==> src/rtl/ascon_ctrl.sv <==
// Control FSM for an Ascon AEAD core: sequences the pa/pb permutation rounds,
// key mixing, AD/message absorption, domain separation and tag handoff.
module ascon_ctrl #(
    parameter int unsigned ROUNDS_A = 12,
    parameter int unsigned ROUNDS_B = 6,
    localparam int unsigned RND_W = 4
) (
    input  logic             clk_i,
    input  logic             rst_ni,
    input  logic             start_i,
    input  logic             no_ad_i,
    input  logic             ad_valid_i,
    input  logic             ad_last_i,
    output logic             ad_ready_o,
    input  logic             msg_valid_i,
    input  logic             msg_last_i,
    output logic             msg_ready_o,
    output logic             tag_valid_o,
    input  logic             tag_ready_i,
    output logic             load_o,
    output logic             rnd_en_o,
    output logic             key_xor_o,
    output logic             absorb_o,
    output logic             dom_sep_o,
    output logic             fin_key_o,
    output logic [RND_W-1:0] rnd_o,
    output logic             busy_o,
    output logic             done_o
);

    typedef logic [RND_W-1:0] rnd_t;

    typedef enum logic [3:0] {
        IDLE     = 4'd0,
        INIT_P   = 4'd1,
        INIT_KEY = 4'd2,
        AD_WAIT  = 4'd3,
        AD_P     = 4'd4,
        DOM_SEP  = 4'd5,
        MSG_WAIT = 4'd6,
        MSG_P    = 4'd7,
        FIN_KEY  = 4'd8,
        FIN_P    = 4'd9,
        TAG      = 4'd10
    } state_e;

    localparam rnd_t LAST_RND = rnd_t'(11);
    localparam rnd_t START_A  = rnd_t'(12 - ROUNDS_A);
    localparam rnd_t START_B  = rnd_t'(12 - ROUNDS_B);

    state_e state_q, state_d;
    rnd_t   cnt_q, cnt_d;
    logic   no_ad_q, no_ad_d;
    logic   ad_last_q, ad_last_d;

    logic   in_p_c, last_rnd_c;
    logic   ad_ready_c, msg_ready_c, tag_valid_c, load_c, rnd_en_c;
    logic   key_xor_c, absorb_c, dom_sep_c, fin_key_c, done_c;
    rnd_t   rnd_c;

    always_ff @(posedge clk_i or negedge rst_ni) begin
        if (!rst_ni) begin
            state_q   <= IDLE;
            cnt_q     <= '0;
            no_ad_q   <= 1'b0;
            ad_last_q <= 1'b0;
        end else begin
            state_q   <= state_d;
            cnt_q     <= cnt_d;
            no_ad_q   <= no_ad_d;
            ad_last_q <= ad_last_d;
        end
    end

    assign in_p_c     = state_q inside {INIT_P, AD_P, MSG_P, FIN_P};
    assign last_rnd_c = (cnt_q == LAST_RND);

    // Strobes react in the same cycle as the handshake so the datapath acts on the accepted block.
    always_comb begin
        state_d     = state_q;
        cnt_d       = cnt_q;
        no_ad_d     = no_ad_q;
        ad_last_d   = ad_last_q;
        ad_ready_c  = 1'b0;
        msg_ready_c = 1'b0;
        tag_valid_c = 1'b0;
        load_c      = 1'b0;
        rnd_en_c    = 1'b0;
        key_xor_c   = 1'b0;
        absorb_c    = 1'b0;
        dom_sep_c   = 1'b0;
        fin_key_c   = 1'b0;
        done_c      = 1'b0;
        rnd_c       = '0;

        if (in_p_c) begin
            rnd_en_c = 1'b1;
            rnd_c    = cnt_q;
            cnt_d    = last_rnd_c ? rnd_t'(0) : rnd_t'(cnt_q + rnd_t'(1));
        end

        case (state_q)
            IDLE: begin
                if (start_i) begin
                    load_c  = 1'b1;
                    no_ad_d = no_ad_i;
                    cnt_d   = START_A;
                    state_d = INIT_P;
                end
            end
            INIT_P: begin
                if (last_rnd_c) state_d = INIT_KEY;
            end
            INIT_KEY: begin
                key_xor_c = 1'b1;
                state_d   = no_ad_q ? DOM_SEP : AD_WAIT;
            end
            AD_WAIT: begin
                ad_ready_c = 1'b1;
                if (ad_valid_i) begin
                    absorb_c  = 1'b1;
                    ad_last_d = ad_last_i;
                    cnt_d     = START_B;
                    state_d   = AD_P;
                end
            end
            AD_P: begin
                if (last_rnd_c) state_d = ad_last_q ? DOM_SEP : AD_WAIT;
            end
            DOM_SEP: begin
                dom_sep_c = 1'b1;
                state_d   = MSG_WAIT;
            end
            MSG_WAIT: begin
                msg_ready_c = 1'b1;
                if (msg_valid_i) begin
                    absorb_c = 1'b1;
                    if (msg_last_i) begin
                        state_d = FIN_KEY;
                    end else begin
                        cnt_d   = START_B;
                        state_d = MSG_P;
                    end
                end
            end
            MSG_P: begin
                if (last_rnd_c) state_d = MSG_WAIT;
            end
            FIN_KEY: begin
                fin_key_c = 1'b1;
                cnt_d     = START_A;
                state_d   = FIN_P;
            end
            FIN_P: begin
                if (last_rnd_c) state_d = TAG;
            end
            TAG: begin
                tag_valid_c = 1'b1;
                key_xor_c   = 1'b1;
                if (tag_ready_i) begin
                    done_c  = 1'b1;
                    state_d = IDLE;
                end
            end
            default: begin
                state_d = IDLE;
                cnt_d   = '0;
            end
        endcase
    end

    // Outputs are forced low for the whole time reset is held, not just after the next edge.
    assign ad_ready_o  = rst_ni & ad_ready_c;
    assign msg_ready_o = rst_ni & msg_ready_c;
    assign tag_valid_o = rst_ni & tag_valid_c;
    assign load_o      = rst_ni & load_c;
    assign rnd_en_o    = rst_ni & rnd_en_c;
    assign key_xor_o   = rst_ni & key_xor_c;
    assign absorb_o    = rst_ni & absorb_c;
    assign dom_sep_o   = rst_ni & dom_sep_c;
    assign fin_key_o   = rst_ni & fin_key_c;
    assign done_o      = rst_ni & done_c;
    assign busy_o      = rst_ni & (state_q != IDLE);
    assign rnd_o       = {RND_W{rst_ni}} & rnd_c;

    a_round_params: assert property (@(posedge clk_i)
        (ROUNDS_A >= 1) && (ROUNDS_A <= 12) && (ROUNDS_B >= 1) && (ROUNDS_B <= 12))
        else $error("ascon_ctrl: ROUNDS_A/ROUNDS_B must lie in 1..12");

    a_strobe_onehot: assert property (@(posedge clk_i) disable iff (!rst_ni)
        $onehot0({load_o, key_xor_o, absorb_o, dom_sep_o, fin_key_o}))
        else $error("ascon_ctrl: more than one datapath strobe active");

    a_cnt_range: assert property (@(posedge clk_i) disable iff (!rst_ni) cnt_q <= LAST_RND)
        else $error("ascon_ctrl: round counter past last round");

endmodule

==> config.mk <==
export PLATFORM = ihp-sg13g2
export DESIGN_NAME = ascon_ctrl
export DESIGN_NICKNAME = d
export VERILOG_FILES = /design/src/rtl/ascon_ctrl.sv
export SDC_FILE = /design/constraint.sdc
export NUM_CORES = 1
export LEC_CHECK = 0
export BUFFER_PORTS_ARGS = -buffer_cell sg13g2_buf_2
export CORE_AREA = 24 24 87 90
export CTS_CLUSTER_DIAMETER = 100
export DETAILED_ROUTE_END_ITERATION = 7
export DIE_AREA = 0 0 111 114
export HOLD_SLACK_MARGIN = 0.02
export SLEW_MARGIN = 20
export SYNTH_ARGS = -nofsm -noshare
export SYNTH_HDL_FRONTEND = slang
export SYNTH_SLANG_ARGS = --single-unit
==> constraint.sdc <==
create_clock -name clk_i -period 1.4 [get_ports clk_i]
set_input_delay 0.14 -clock clk_i [delete_from_list [all_inputs] [get_ports clk_i]]
set_output_delay 0.14 -clock clk_i [all_outputs]
set_load 0.03 [all_outputs]
### Yosys cells after proc, flatten, opt, wreduce, memory -nomap -nowiden

Cells that the tools add are included.

* add/subtract/negate cells: 1
* eq/ne operators: 19
* multiplexer cells: 34
* bitwise gates (word level): 12
* reduce and logical (&&, ||, !) cells: 8

Operators with widths (count)
* 4-bit 2-to-1 mux: 16
* 4-bit one-hot mux with 11 select lines: 1
* 4-bit by 3-bit equality test with 1-bit output, second input constant: 4
* 4-bit equality test, second input constant: 4
* 2-bit != test, second input constant: 8
* 4-bit one-hot mux with 4 select lines: 1
* 1-bit 2-to-1 mux: 13
* 1-bit bitwise AND: 11
* 4-bit by 2-bit equality test with 1-bit output, second input constant: 2
* 8-bit AND reduction: 1
* 4-bit nonzero test: 2
* 7-bit OR reduction: 1
* 3-bit 2-to-1 mux: 2
* 4-bit by 1-bit adder with 4-bit output, second input constant: 1
* 4-bit bitwise AND: 1
* 4-bit by 1-bit equality test with 1-bit output, second input constant: 1
* 4-bit zero test: 1
* 2-bit AND reduction: 2
* 1-bit one-hot mux with 2 select lines: 1
* 2-bit OR reduction: 1

* register bits: 10
* output and inout bits: 15
* word-level logic and storage cells: 78

### Depth between registers and ports, before layout

Gate-level depths: netlist of the first run.

* depth after elaboration: 6
* mapped depth: 6

### Worst setup path before layout of the first run

No wires, ideal clock.

* path kind: reg-to-output
* start: register state_q[0]
* end: output port done_o
* arrival time: 1.132 ns
* path slack: 0.128 ns
* stages on the path, launching flop included: 5
* path buffers: 1
* cell sequence: dfrbpq_1 -> buf_2 -> nor3_1 -> and2_1 -> and2_1

* cells in the longest elaborated chain, start to end: 3

Ends and longest elaborated chain
* start, declared: line 51 `state_e state_q, state_d;`
* start signal, assigned: line 68 `state_q <= state_d;`
* 4-bit equality test: line 102 `case (state_q)`
* 1-bit 2-to-1 mux: line 102
* 1-bit bitwise AND: line 182 `assign done_o = rst_ni & done_c;`
* end, declared: line 28 `output logic done_o`

No other way between the ends.

### Final worst setup path of the first run

* start: register state_q[2]
* end: output port absorb_o

* cells in the longest elaborated chain, start to end: 3
* elaborated cells between the ends (all ways): 4
* classes of those cells: eq/ne: 2; mux: 1; bitwise: 1

Ends and longest elaborated chain
* 4-bit by 3-bit equality test with 1-bit output or 4-bit by 2-bit equality test with 1-bit output (tied branches): line 102
* 1-bit one-hot mux with 2 select lines (*): line 102
* 1-bit bitwise AND (*): line 179 `assign absorb_o = rst_ni & absorb_c;`
* end, declared: line 23 `output logic absorb_o,`

Every way passes the cells marked *; elsewhere a longest branch is shown, timed or not.

==> out/qor.yml, run 1 <==
status:
  status: "finished clean"
yosys:
  synth_seq_cells: 10
  ys_top_cells_by_area: "dfrbpq_1 34%, mux2_1 7.6%, and2_1 7.0%"
  ys_warn_count: 1
  syn_area_um2: 1430
  synth_cell_types: 25
  syn_avg_cell_area_um2: 13.3
  yosys.area.top_type_share_pct: 34.2
  yosysTopAreaCell: "dfrbpq_1"
  yosysSeqAreaShare_pct: 34.2
  synth_nets: 117
  synthCells: 108
cells_and_area:
  final_cell_area_um2: 1730
  syn_to_final_growth_pct: 20.7
  nNetsFinal: 150
  drive_above_1_share_pct: 21.6
  antennaDiodeCount: 0
  final_util_pct: 45.4
  finalNonFillerCells: 139
  fill_cells: 252
setup_path:
  crit_end: "absorb_o"
  cp-end-kind: "output pin"
  worstSetupPathType: "flip-flop to output pin"
  critPathLaunchType: "flip-flop"
  reg2regPathDepth: 5
  arrival_ps: 1130
  crit_required_ps: 1260
  crit_start: "state_q[2]"
  r2r_start: "state_q[2]"
  rr_endpoint: "state_q[2]"
  r2r_setup_slack_ps: 180
  worstPathMaxFanout: 8
sta:
  finalCriticalPeriod_ps: 1270
  layout_setup_ws_ps: 125
  slew_violations: 0
  fin_crit_sh_pct: 91.1
  max_slew_margin_pct: 90.7
  setup_tns_ps: 0
  fmax_ghz: 0.784
  tightest_slew_ps: 232
  hold_viol_final: 0
  rsz0062_at_grt: "no"
  setup_violations: 0
  drv_fanout: 0
  fin_skew_ps: 4.39
pwr:
  p_clk_share_pct: 5.9
  seqPwrFrac_pct: 40.1
  power.leakage_nw: 135
  pwr_density_cell_nw_per_um2: 996
  p_int_mw: 1.05
  power_frac_comb_pct: 54.0
  p_switching_mw: 0.675
  peakVddDrop_v: 0.00538
  switching_share_pct: 39.2
global_routing:
  use_metal3_pct: 5.94
  antenna_found_initial: 0
  grt_max_degree: 9
  busiest_layer: "Metal2"
  grt.total_usage_pct: 3.76
  use_metal4_pct: 0
  metal2_usage_pct: 9.56
  grt_pass1_vias: 871
  grt_pass1_wl_mm: 5.21
  grt-ovfl-total: 0
cts:
  max-clock-path-buffers: 2
  htree_levels: 1
  cts_resized: 0
  numCtsBuffers: 3
  cts.sinks: 10
  cts_hold_buf: 0
  clk_pin_slew_ps: 60
  clk_latency_ps: 160
  postCtsSetupBuffers: 0
  cts_tree: "built"
  root_buffer: "buf_2"
drt:
  drt-total-wl_mm: 3.25
  ant_nets: 0
  drc_errors: 0
  dr_wl_metal4_um: 104
  metal2Wirelength_mm: 1.59
  wl_metal3_mm: 1.56
  wire_per_inst_um: 23.4
  drt_iter0_markers: 90
  viasPerCell: 5.91
  firstDrtPassIters: 4
  vias: 822
die:
  core_um2: 3800
  fp.dieH_um: 114
  tap_cells: 0
  ios: 24
  die_w_um: 111
  start_util_pct: 37.6
  dieArea_um2: 12700
  rows: 16
placed_design:
  hpwl_mm: 2.65
  routabilityCongestion: 0.510
  dp_slack_ps: 238
  place_area_um2: 1670
  port_buffers: 23
  dpl.cell_count: 136
flow_run:
  cap_violations: 0
hold_path:
  hold_path.class: "input pin to flip-flop"
==> how the worst min path moves through the flow <==
stage               from        end  slack, ps  cells after the start
3_3_place_gp     no_ad_q    no_ad_q        320                      1
6_report         no_ad_i    no_ad_q        170                      2
4_1_cts          no_ad_i    no_ad_q        170                      2
5_1_grt          no_ad_i    no_ad_q        160                      2
3_5_place_dp   ad_last_q  ad_last_q        310                      1
2_1_floorplan     rst_ni  ad_last_q        240                      0
==> cells in the mapped netlist (all sizes together) <==
cell / n
a21o: 1
a21oi: 9
a22oi: 4
and2: 11
and3: 2
buf: 4
dfrbpq: 10
inv: 6
mux2: 6
nand2: 11
nand2b: 2
nand3: 3
nand3b: 1
nand4: 1
nor2: 5
nor2b: 9
nor3: 3
nor4: 3
o21ai: 9
or2: 3
or3: 2
xnor2: 2
xor2: 1
==> cell type report <==
class	instances	area (µm²)	share of cell area, %
clock buffers	3	27.2	1.58
inverters	6	34.5	2.00
multi-input cells	88	902	52.2
flip-flops and latches	10	490	28.4
repair buffers	32	274	15.9
==> metrics by stage <==
stage / hold slack (ps) / power (mW)
5_1_grt: 159 / 1.86
3_5_place_dp: 314 / 1.60
3_3_place_gp: 316 / 1.58
2_1_floorplan: 237 / 1.36
4_1_cts: 166 / 1.71
6_report: 172 / 1.72
==> worst max-delay path: stages (launching register included) <==
cell,delay [ps]
dfrbpq_1,300
nor2b_1,180
and2_1,140
and2_1,110
a21oi_1,40
nor2b_1,70
buf_2,130
==> registers in the layout, summed over array words and instances (netlist names) <==
name / count
cnt_q: 4
state_q: 4
ad_last_q: 1
no_ad_q: 1
==> metal layers <==
| metal | vias up | part of all wire, % |
|---|---|---|
| Metal5 | - | 0 |
| Metal1 | 440 | - |
| Metal2 | 363 | 49 |
| Metal4 | 0 | 3.2 |
| Metal3 | 19 | 48 |
==> cells by family after synthesis <==
logic type      after synthesis  synth area share [%]
flops                        10                  34.2
simple gates                 56                  35.2
compound gates               23                  15.3
xor+xnor                      3                  3.04
buf+inv                      10                  4.56
mux                           6                  7.61
==> power by group through the flow <==
stage / clock network [mW] / logic, mW / registers [mW]
finish: 0.102 / 0.929 / 0.689
global route: 0.121 / 1.04 / 0.705
CTS: 0.107 / 0.912 / 0.686
detailed placement: 0 / 0.908 / 0.691
global placement: 0 / 0.891 / 0.691
floorplan: 0 / 0.699 / 0.658
==> cell usage in the layout (no fill, tap or decap), drive strengths merged, types with 3 or more instances in the layout <==
cell	synthesis	final
buf	4	35
and2	11	11
nand2	11	11
dfrbpq	10	10
o21ai	9	9
a21oi	9	9
nor2b	9	9
mux2	6	6
inv	6	6
nor2	5	5
a22oi	4	4
or2	3	3
nor3	3	3
nand3	3	3
nor4	3	3
No activity file was read; power rests on OpenSTA's default activity.
==> run 2: changes to the inputs <==
==> constraint.sdc (replaced) <==
create_clock -name clk_i -period 1.4 [get_ports clk_i]
set_input_delay 0.42 -clock clk_i [delete_from_list [all_inputs] [get_ports clk_i]]
set_output_delay 0.42 -clock clk_i [all_outputs]
set_load 0.02 [all_outputs]
==> run 2 against run 1 <==
  * The run now ends with negative setup slack unresolved
  * Final cell count grew 14%
  * Die area stayed put
  * Combinational power grew 23%
  * First-iteration DRC count rose by 4.4%
  * Sequential cell count is the same
  * Power is 12% higher
  * Clock power increased by 7%
  * Final area grew 15%
  * Routed wire length is 14% higher
==> out/qor.yml, run 2 (synthesis gave the netlist of run 1 again) <==
status:
  status: "finished, violations left"
  violations: "negative setup slack"
pwr:
  switching_share_pct: 38.2
  p_switching_mw: 0.739
  power.leakage_nw: 125
  power_frac_comb_pct: 58.8
  p_int_mw: 1.19
  peakVddDrop_v: 0.00900
  p_clk_share_pct: 5.7
  pwr_density_cell_nw_per_um2: 977
  seqPwrFrac_pct: 35.6
global_routing:
  grt_max_degree: 9
  grt.total_usage_pct: 4.11
  grt_pass1_vias: 912
  grt_pass1_wl_mm: 5.77
  grt-ovfl-total: 0
  antenna_found_initial: 0
setup_path:
  path_cells: "buf_2 -> nand2_2 -> nor3_2 -> and2_2 -> and2_1 -> buf_8"
  critPathBufInv: 2
  slowest_delay_ps: 120
  crit_end: "done_o"
  reg2regPathDepth: 7
  cp-end-kind: "output pin"
  rr_endpoint: "state_q[2]"
  critPathLaunchType: "input pin"
  worstPathMaxFanout: 4
  r2r_start: "state_q[1]"
  arrival_ps: 980
  cp_slowest_cell: "and2_2"
  worstSetupPathType: "input pin to output pin"
  r2r_setup_slack_ps: 70
  crit_start: "rst_ni"
  critPathTopFamily: "simple AND/OR/NAND/NOR gates"
  crit_required_ps: 980
  cp.depth: 6
placed_design:
  routabilityCongestion: 0.523
  hpwl_mm: 2.93
  port_buffers: 23
  dp_slack_ps: -7.02
cells_and_area:
  drive_above_1_share_pct: 30.2
  ff_latch_area_um2: 497
  nNetsFinal: 170
  layout_commonest_cell: "buf_2"
  syn_to_final_growth_pct: 38.3
  multi_input_area_um2: 929
  final_cell_mix: "28 x buf_2, 23 x buf_1, 10 x and2_1, 10 x nand2_1"
  top_regs: "cnt_q: 4 flops, state_q: 4 flops"
  fill_cells: 228
  antennaDiodeCount: 0
  final_util_pct: 52.1
drt:
  viasPerCell: 5.86
  wire_per_inst_um: 23.3
  drt-total-wl_mm: 3.71
  drt_iter0_markers: 94
  drc_errors: 0
  ant_nets: 0
  firstDrtPassIters: 4
  vias: 932
cts:
  cts_tree: "built"
  max-clock-path-buffers: 2
  clk_latency_ps: 170
  htree_levels: 1
  cts_hold_buf: 0
  clk_pin_slew_ps: 60
  cts.sinks: 10
  root_buffer: "buf_2"
  numCtsBuffers: 3
sta:
  rsz0062_at_grt: "yes"
  slew_violations: 0
  fmax_ghz: 0.713
  layout_setup_ws_ps: -2.96
  max_slew_margin_pct: 90.8
  fin_crit_sh_pct: 100
  fin_skew_ps: 6.31
  setup_violations: 1
  hold_viol_final: 0
  finalCriticalPeriod_ps: 1400
  drv_fanout: 0
  tightest_slew_ps: 231
die:
  ios: 24
  dieArea_um2: 12700
  core_um2: 3800
  fp.dieH_um: 114
  die_w_um: 111
  start_util_pct: 37.6
  rows: 16
  tap_cells: 0
flow_run:
  cap_violations: 0
hold_path:
  hold_path.class: "flip-flop to flip-flop"
  hold-path-cell-count: 1
## run 2: cell count changes in the layout (fill, tap and decap cells not counted), moves of 2 or more
cell / delta
buf_1: +14
buf_2: +2
buf_8: +3
dfrbpq_1: -4
dfrbpq_2: +4
nor2b_1: -3
nor2b_2: +3
## run 2: power by group through the flow
| stage | registers (mW) | clock network (mW) | logic [mW] |
|---|---|---|---|
| after global placement | 0.675 | 0 | 0.938 |
| after detailed placement | 0.679 | 0 | 0.955 |
| after global routing | 0.707 | 0.123 | 1.24 |
| final | 0.688 | 0.109 | 1.14 |
| after CTS | 0.679 | 0.114 | 1.03 |
| after floorplan | 0.658 | 0 | 0.677 |
## run 2: worst min-delay path by stage
stage	from	end
global route	no_ad_q	no_ad_q
floorplan	ad_last_q	ad_last_q
CTS	no_ad_q	no_ad_q
finish	no_ad_q	no_ad_q
global placement	no_ad_q	no_ad_q
detailed placement	no_ad_q	no_ad_q
## run 2: per-layer routing
metal	vias up	global-route usage (%)	wire length, µm
Metal1	485	-	-
Metal2	418	10.9	2080
Metal3	29	5.85	1470
Metal4	0	0.463	166
Metal5	-	0	0
## run 2: worst register-to-register path, delay by kind of cell, from the launching register on
kind                      cells  stage delay, ps
muxes                         1             200
buffers and inverters         2             220
and+or+nand+nor               2             320
DFF                           1             230
AOI/OAI and AO/OA             1             130
xor gates and xnor gates      1             110
## run 2: timing repair
action | 4_1_cts | 5_1_grt
setup buffers | 4 | 6
endpoints found under the setup margin | 11 | 11
resized for setup | 14 | 11
pin swaps | 1 | 11
## run 2: final cells by class
cell class / count / share of cell area (%)
repair buffers: 52 / 24.2
multi-input cells: 88 / 46.9
clock buffers: 3 / 1.37
inverters: 6 / 2.38
flip-flops and latches: 10 / 25.1
## run 2: per-stage QoR
stage / area (µm²) / TNS, ps / instances / power [mW] / hold slack, ps
4_1_cts: 1880 / 0 / 153 / 1.82 / 334
6_report: 1980 / -2.96 / 159 / 1.93 / 329
2_1_floorplan: 1440 / 0 / 108 / 1.34 / 297
5_1_grt: 1980 / -256 / 159 / 2.07 / 354
3_3_place_gp: 1760 / 0 / 146 / 1.61 / 316
3_5_place_dp: 1760 / -7.02 / 146 / 1.63 / 316
==> run 3: changes to the inputs <==
--- a/config.mk
+++ b/config.mk
@@ -11,6 +11,7 @@
 export DETAILED_ROUTE_END_ITERATION = 7
 export DIE_AREA = 0 0 111 114
 export HOLD_SLACK_MARGIN = 0.02
+export REMOVE_ABC_BUFFERS = 1
 export SLEW_MARGIN = 20
 export SYNTH_ARGS = -nofsm -noshare
 export SYNTH_HDL_FRONTEND = slang
==> run 3 against run 2 <==
  * The run now ends clean
  * Core utilization rose by 0.86 points
  * Clock skew is 7.9 ps higher
  * Sequential power up 3%
  * Power grew 0.73%
  * Maximum frequency up 1.2%
  * Critical path depth did not move
  * Global-route usage shrank 0.15 points
  * Non-clock buffer count is 1 higher
  * Routed wire length is 1.5% higher
  * Combinational power about the same
==> out/qor.yml, run 3 (synthesis gave the netlist of run 1 again) <==
status:
  status: "finished clean"
drt:
  drc_errors: 0
  wire_per_inst_um: 23.6
  viasPerCell: 5.92
  drt_iter0_markers: 65
  drt-total-wl_mm: 3.77
  firstDrtPassIters: 4
  ant_nets: 0
  vias: 947
placed_design:
  dp_slack_ps: -9.66
  port_buffers: 23
  hpwl_mm: 2.80
  routabilityCongestion: 0.511
setup_path:
  worstSetupPathType: "input pin to output pin"
  cp-end-kind: "output pin"
  crit_required_ps: 980
  critPathLaunchType: "input pin"
  worstPathMaxFanout: 4
  r2r_setup_slack_ps: 60
  arrival_ps: 970
cts:
  cts_tree: "built"
  cts.sinks: 10
  root_buffer: "buf_2"
  cts_hold_buf: 0
  htree_levels: 1
  clk_latency_ps: 170
  numCtsBuffers: 3
  max-clock-path-buffers: 2
  clk_pin_slew_ps: 50
sta:
  finalCriticalPeriod_ps: 1390
  layout_setup_ws_ps: 13.7
  fmax_ghz: 0.721
  fin_crit_sh_pct: 99.0
  rsz0062_at_grt: "yes"
  tightest_slew_ps: 218
  drv_fanout: 0
  fin_skew_ps: 14.3
  hold_viol_final: 0
  setup_tns_ps: 0
  setup_violations: 0
  max_slew_margin_pct: 91.3
  slew_violations: 0
cells_and_area:
  layout_commonest_cell: "buf_2"
  syn_to_final_growth_pct: 40.6
  nNetsFinal: 171
  antennaDiodeCount: 0
  top_regs: "cnt_q: 4 flops, state_q: 4 flops"
  drive_above_1_share_pct: 30.0
  final_cell_mix: "26 x buf_2, 24 x buf_1, 10 x and2_1, 10 x nand2_1, 9 x o21ai_1"
  fill_cells: 242
die:
  core_um2: 3800
  tap_cells: 0
  dieArea_um2: 12700
  ios: 24
  start_util_pct: 37.6
  fp.dieH_um: 114
  rows: 16
  die_w_um: 111
flow_run:
  cap_violations: 0
global_routing:
  grt_max_degree: 9
  antenna_found_initial: 0
  grt.total_usage_pct: 3.96
  grt-ovfl-total: 0
  grt_pass1_wl_mm: 5.46
  grt_pass1_vias: 892
pwr:
  peakVddDrop_v: 0.00394
  pwr_density_cell_nw_per_um2: 968
  power.leakage_nw: 121
  finalPower_mw: 1.95
hold_path:
  hold_path.class: "flip-flop to flip-flop"
-- run 3: cell count changes in the layout (fill, tap and decap cells not counted) --
cell      previous run  this run
a21oi_1              9         8
buf_1               23        24
dfrbpq_2             4         3
a21oi_2              0         1
inv_8                1         0
buf_2               28        26
buf_8                3         5
dfrbpq_1             6         7
inv_4                0         1
-- run 3: layout make-up --
cell class | count | area (µm²) | area share, %
clock buffers | 3 | 27.2 | 1.35
inverters | 6 | 39.9 | 1.98
multi-input cells | 88 | 934 | 46.4
repair buffers | 53 | 515 | 25.6
flip-flops and latches | 10 | 495 | 24.6
-- run 3: final timing paths --
kind / from / endpoint / cells after the start
setup / recovery: rst_ni / done_o / 6
hold / removal: no_ad_q / no_ad_q / 1
setup reg to reg: state_q[3] / state_q[1] / 7
hold reg to reg: no_ad_q / no_ad_q / 1
max in group asynchronous: rst_ni / cnt_q[3] / 3
min in group asynchronous: rst_ni / state_q[0] / 2
-- run 3: timing repair --
| item | 4_1_cts | 5_1_grt |
|---|---|---|
| endpoints found under the hold margin | 0 | 0 |
| pin swaps | 0 | 11 |
| setup buffers | 5 | 7 |
| setup endpoints to repair | 12 | 13 |
| resized for setup | 10 | 18 |
-- run 3: worst max-delay path: stages --
cell     delay, ps
buf_2           70
nand2_2         60
nor3_2         110
and2_1         110
and2_1          90
buf_2          100
-- run 3: stage by stage --
step           cells  area, µm²  hold slack (ps)  utilization (%)
3_3_place_gp     145       1740              311             45.8
4_1_cts          153       1850              335             48.6
6_report         160       2010              329             52.9
5_1_grt          160       2010              353             52.9
2_1_floorplan    104       1400              297                -
3_5_place_dp     145       1740              315             45.8
-- run 3: layer usage --
layer   share of wire (%)  wire length, µm  vias up  track usage [%]
Metal5                  0                0        -                0
Metal4                4.2              157        0                0
Metal3                 41             1560       30             6.05
Metal2                 54             2050      434             10.4
Metal1                  -                -      483                -
-- run 3: power breakdown --
part	total (mW)	switching [mW]	internal [mW]
clock	0.104	0.0608	0.0427
combinational	1.14	0.559	0.578
sequential	0.706	0.110	0.596
total	1.95	0.731	1.22
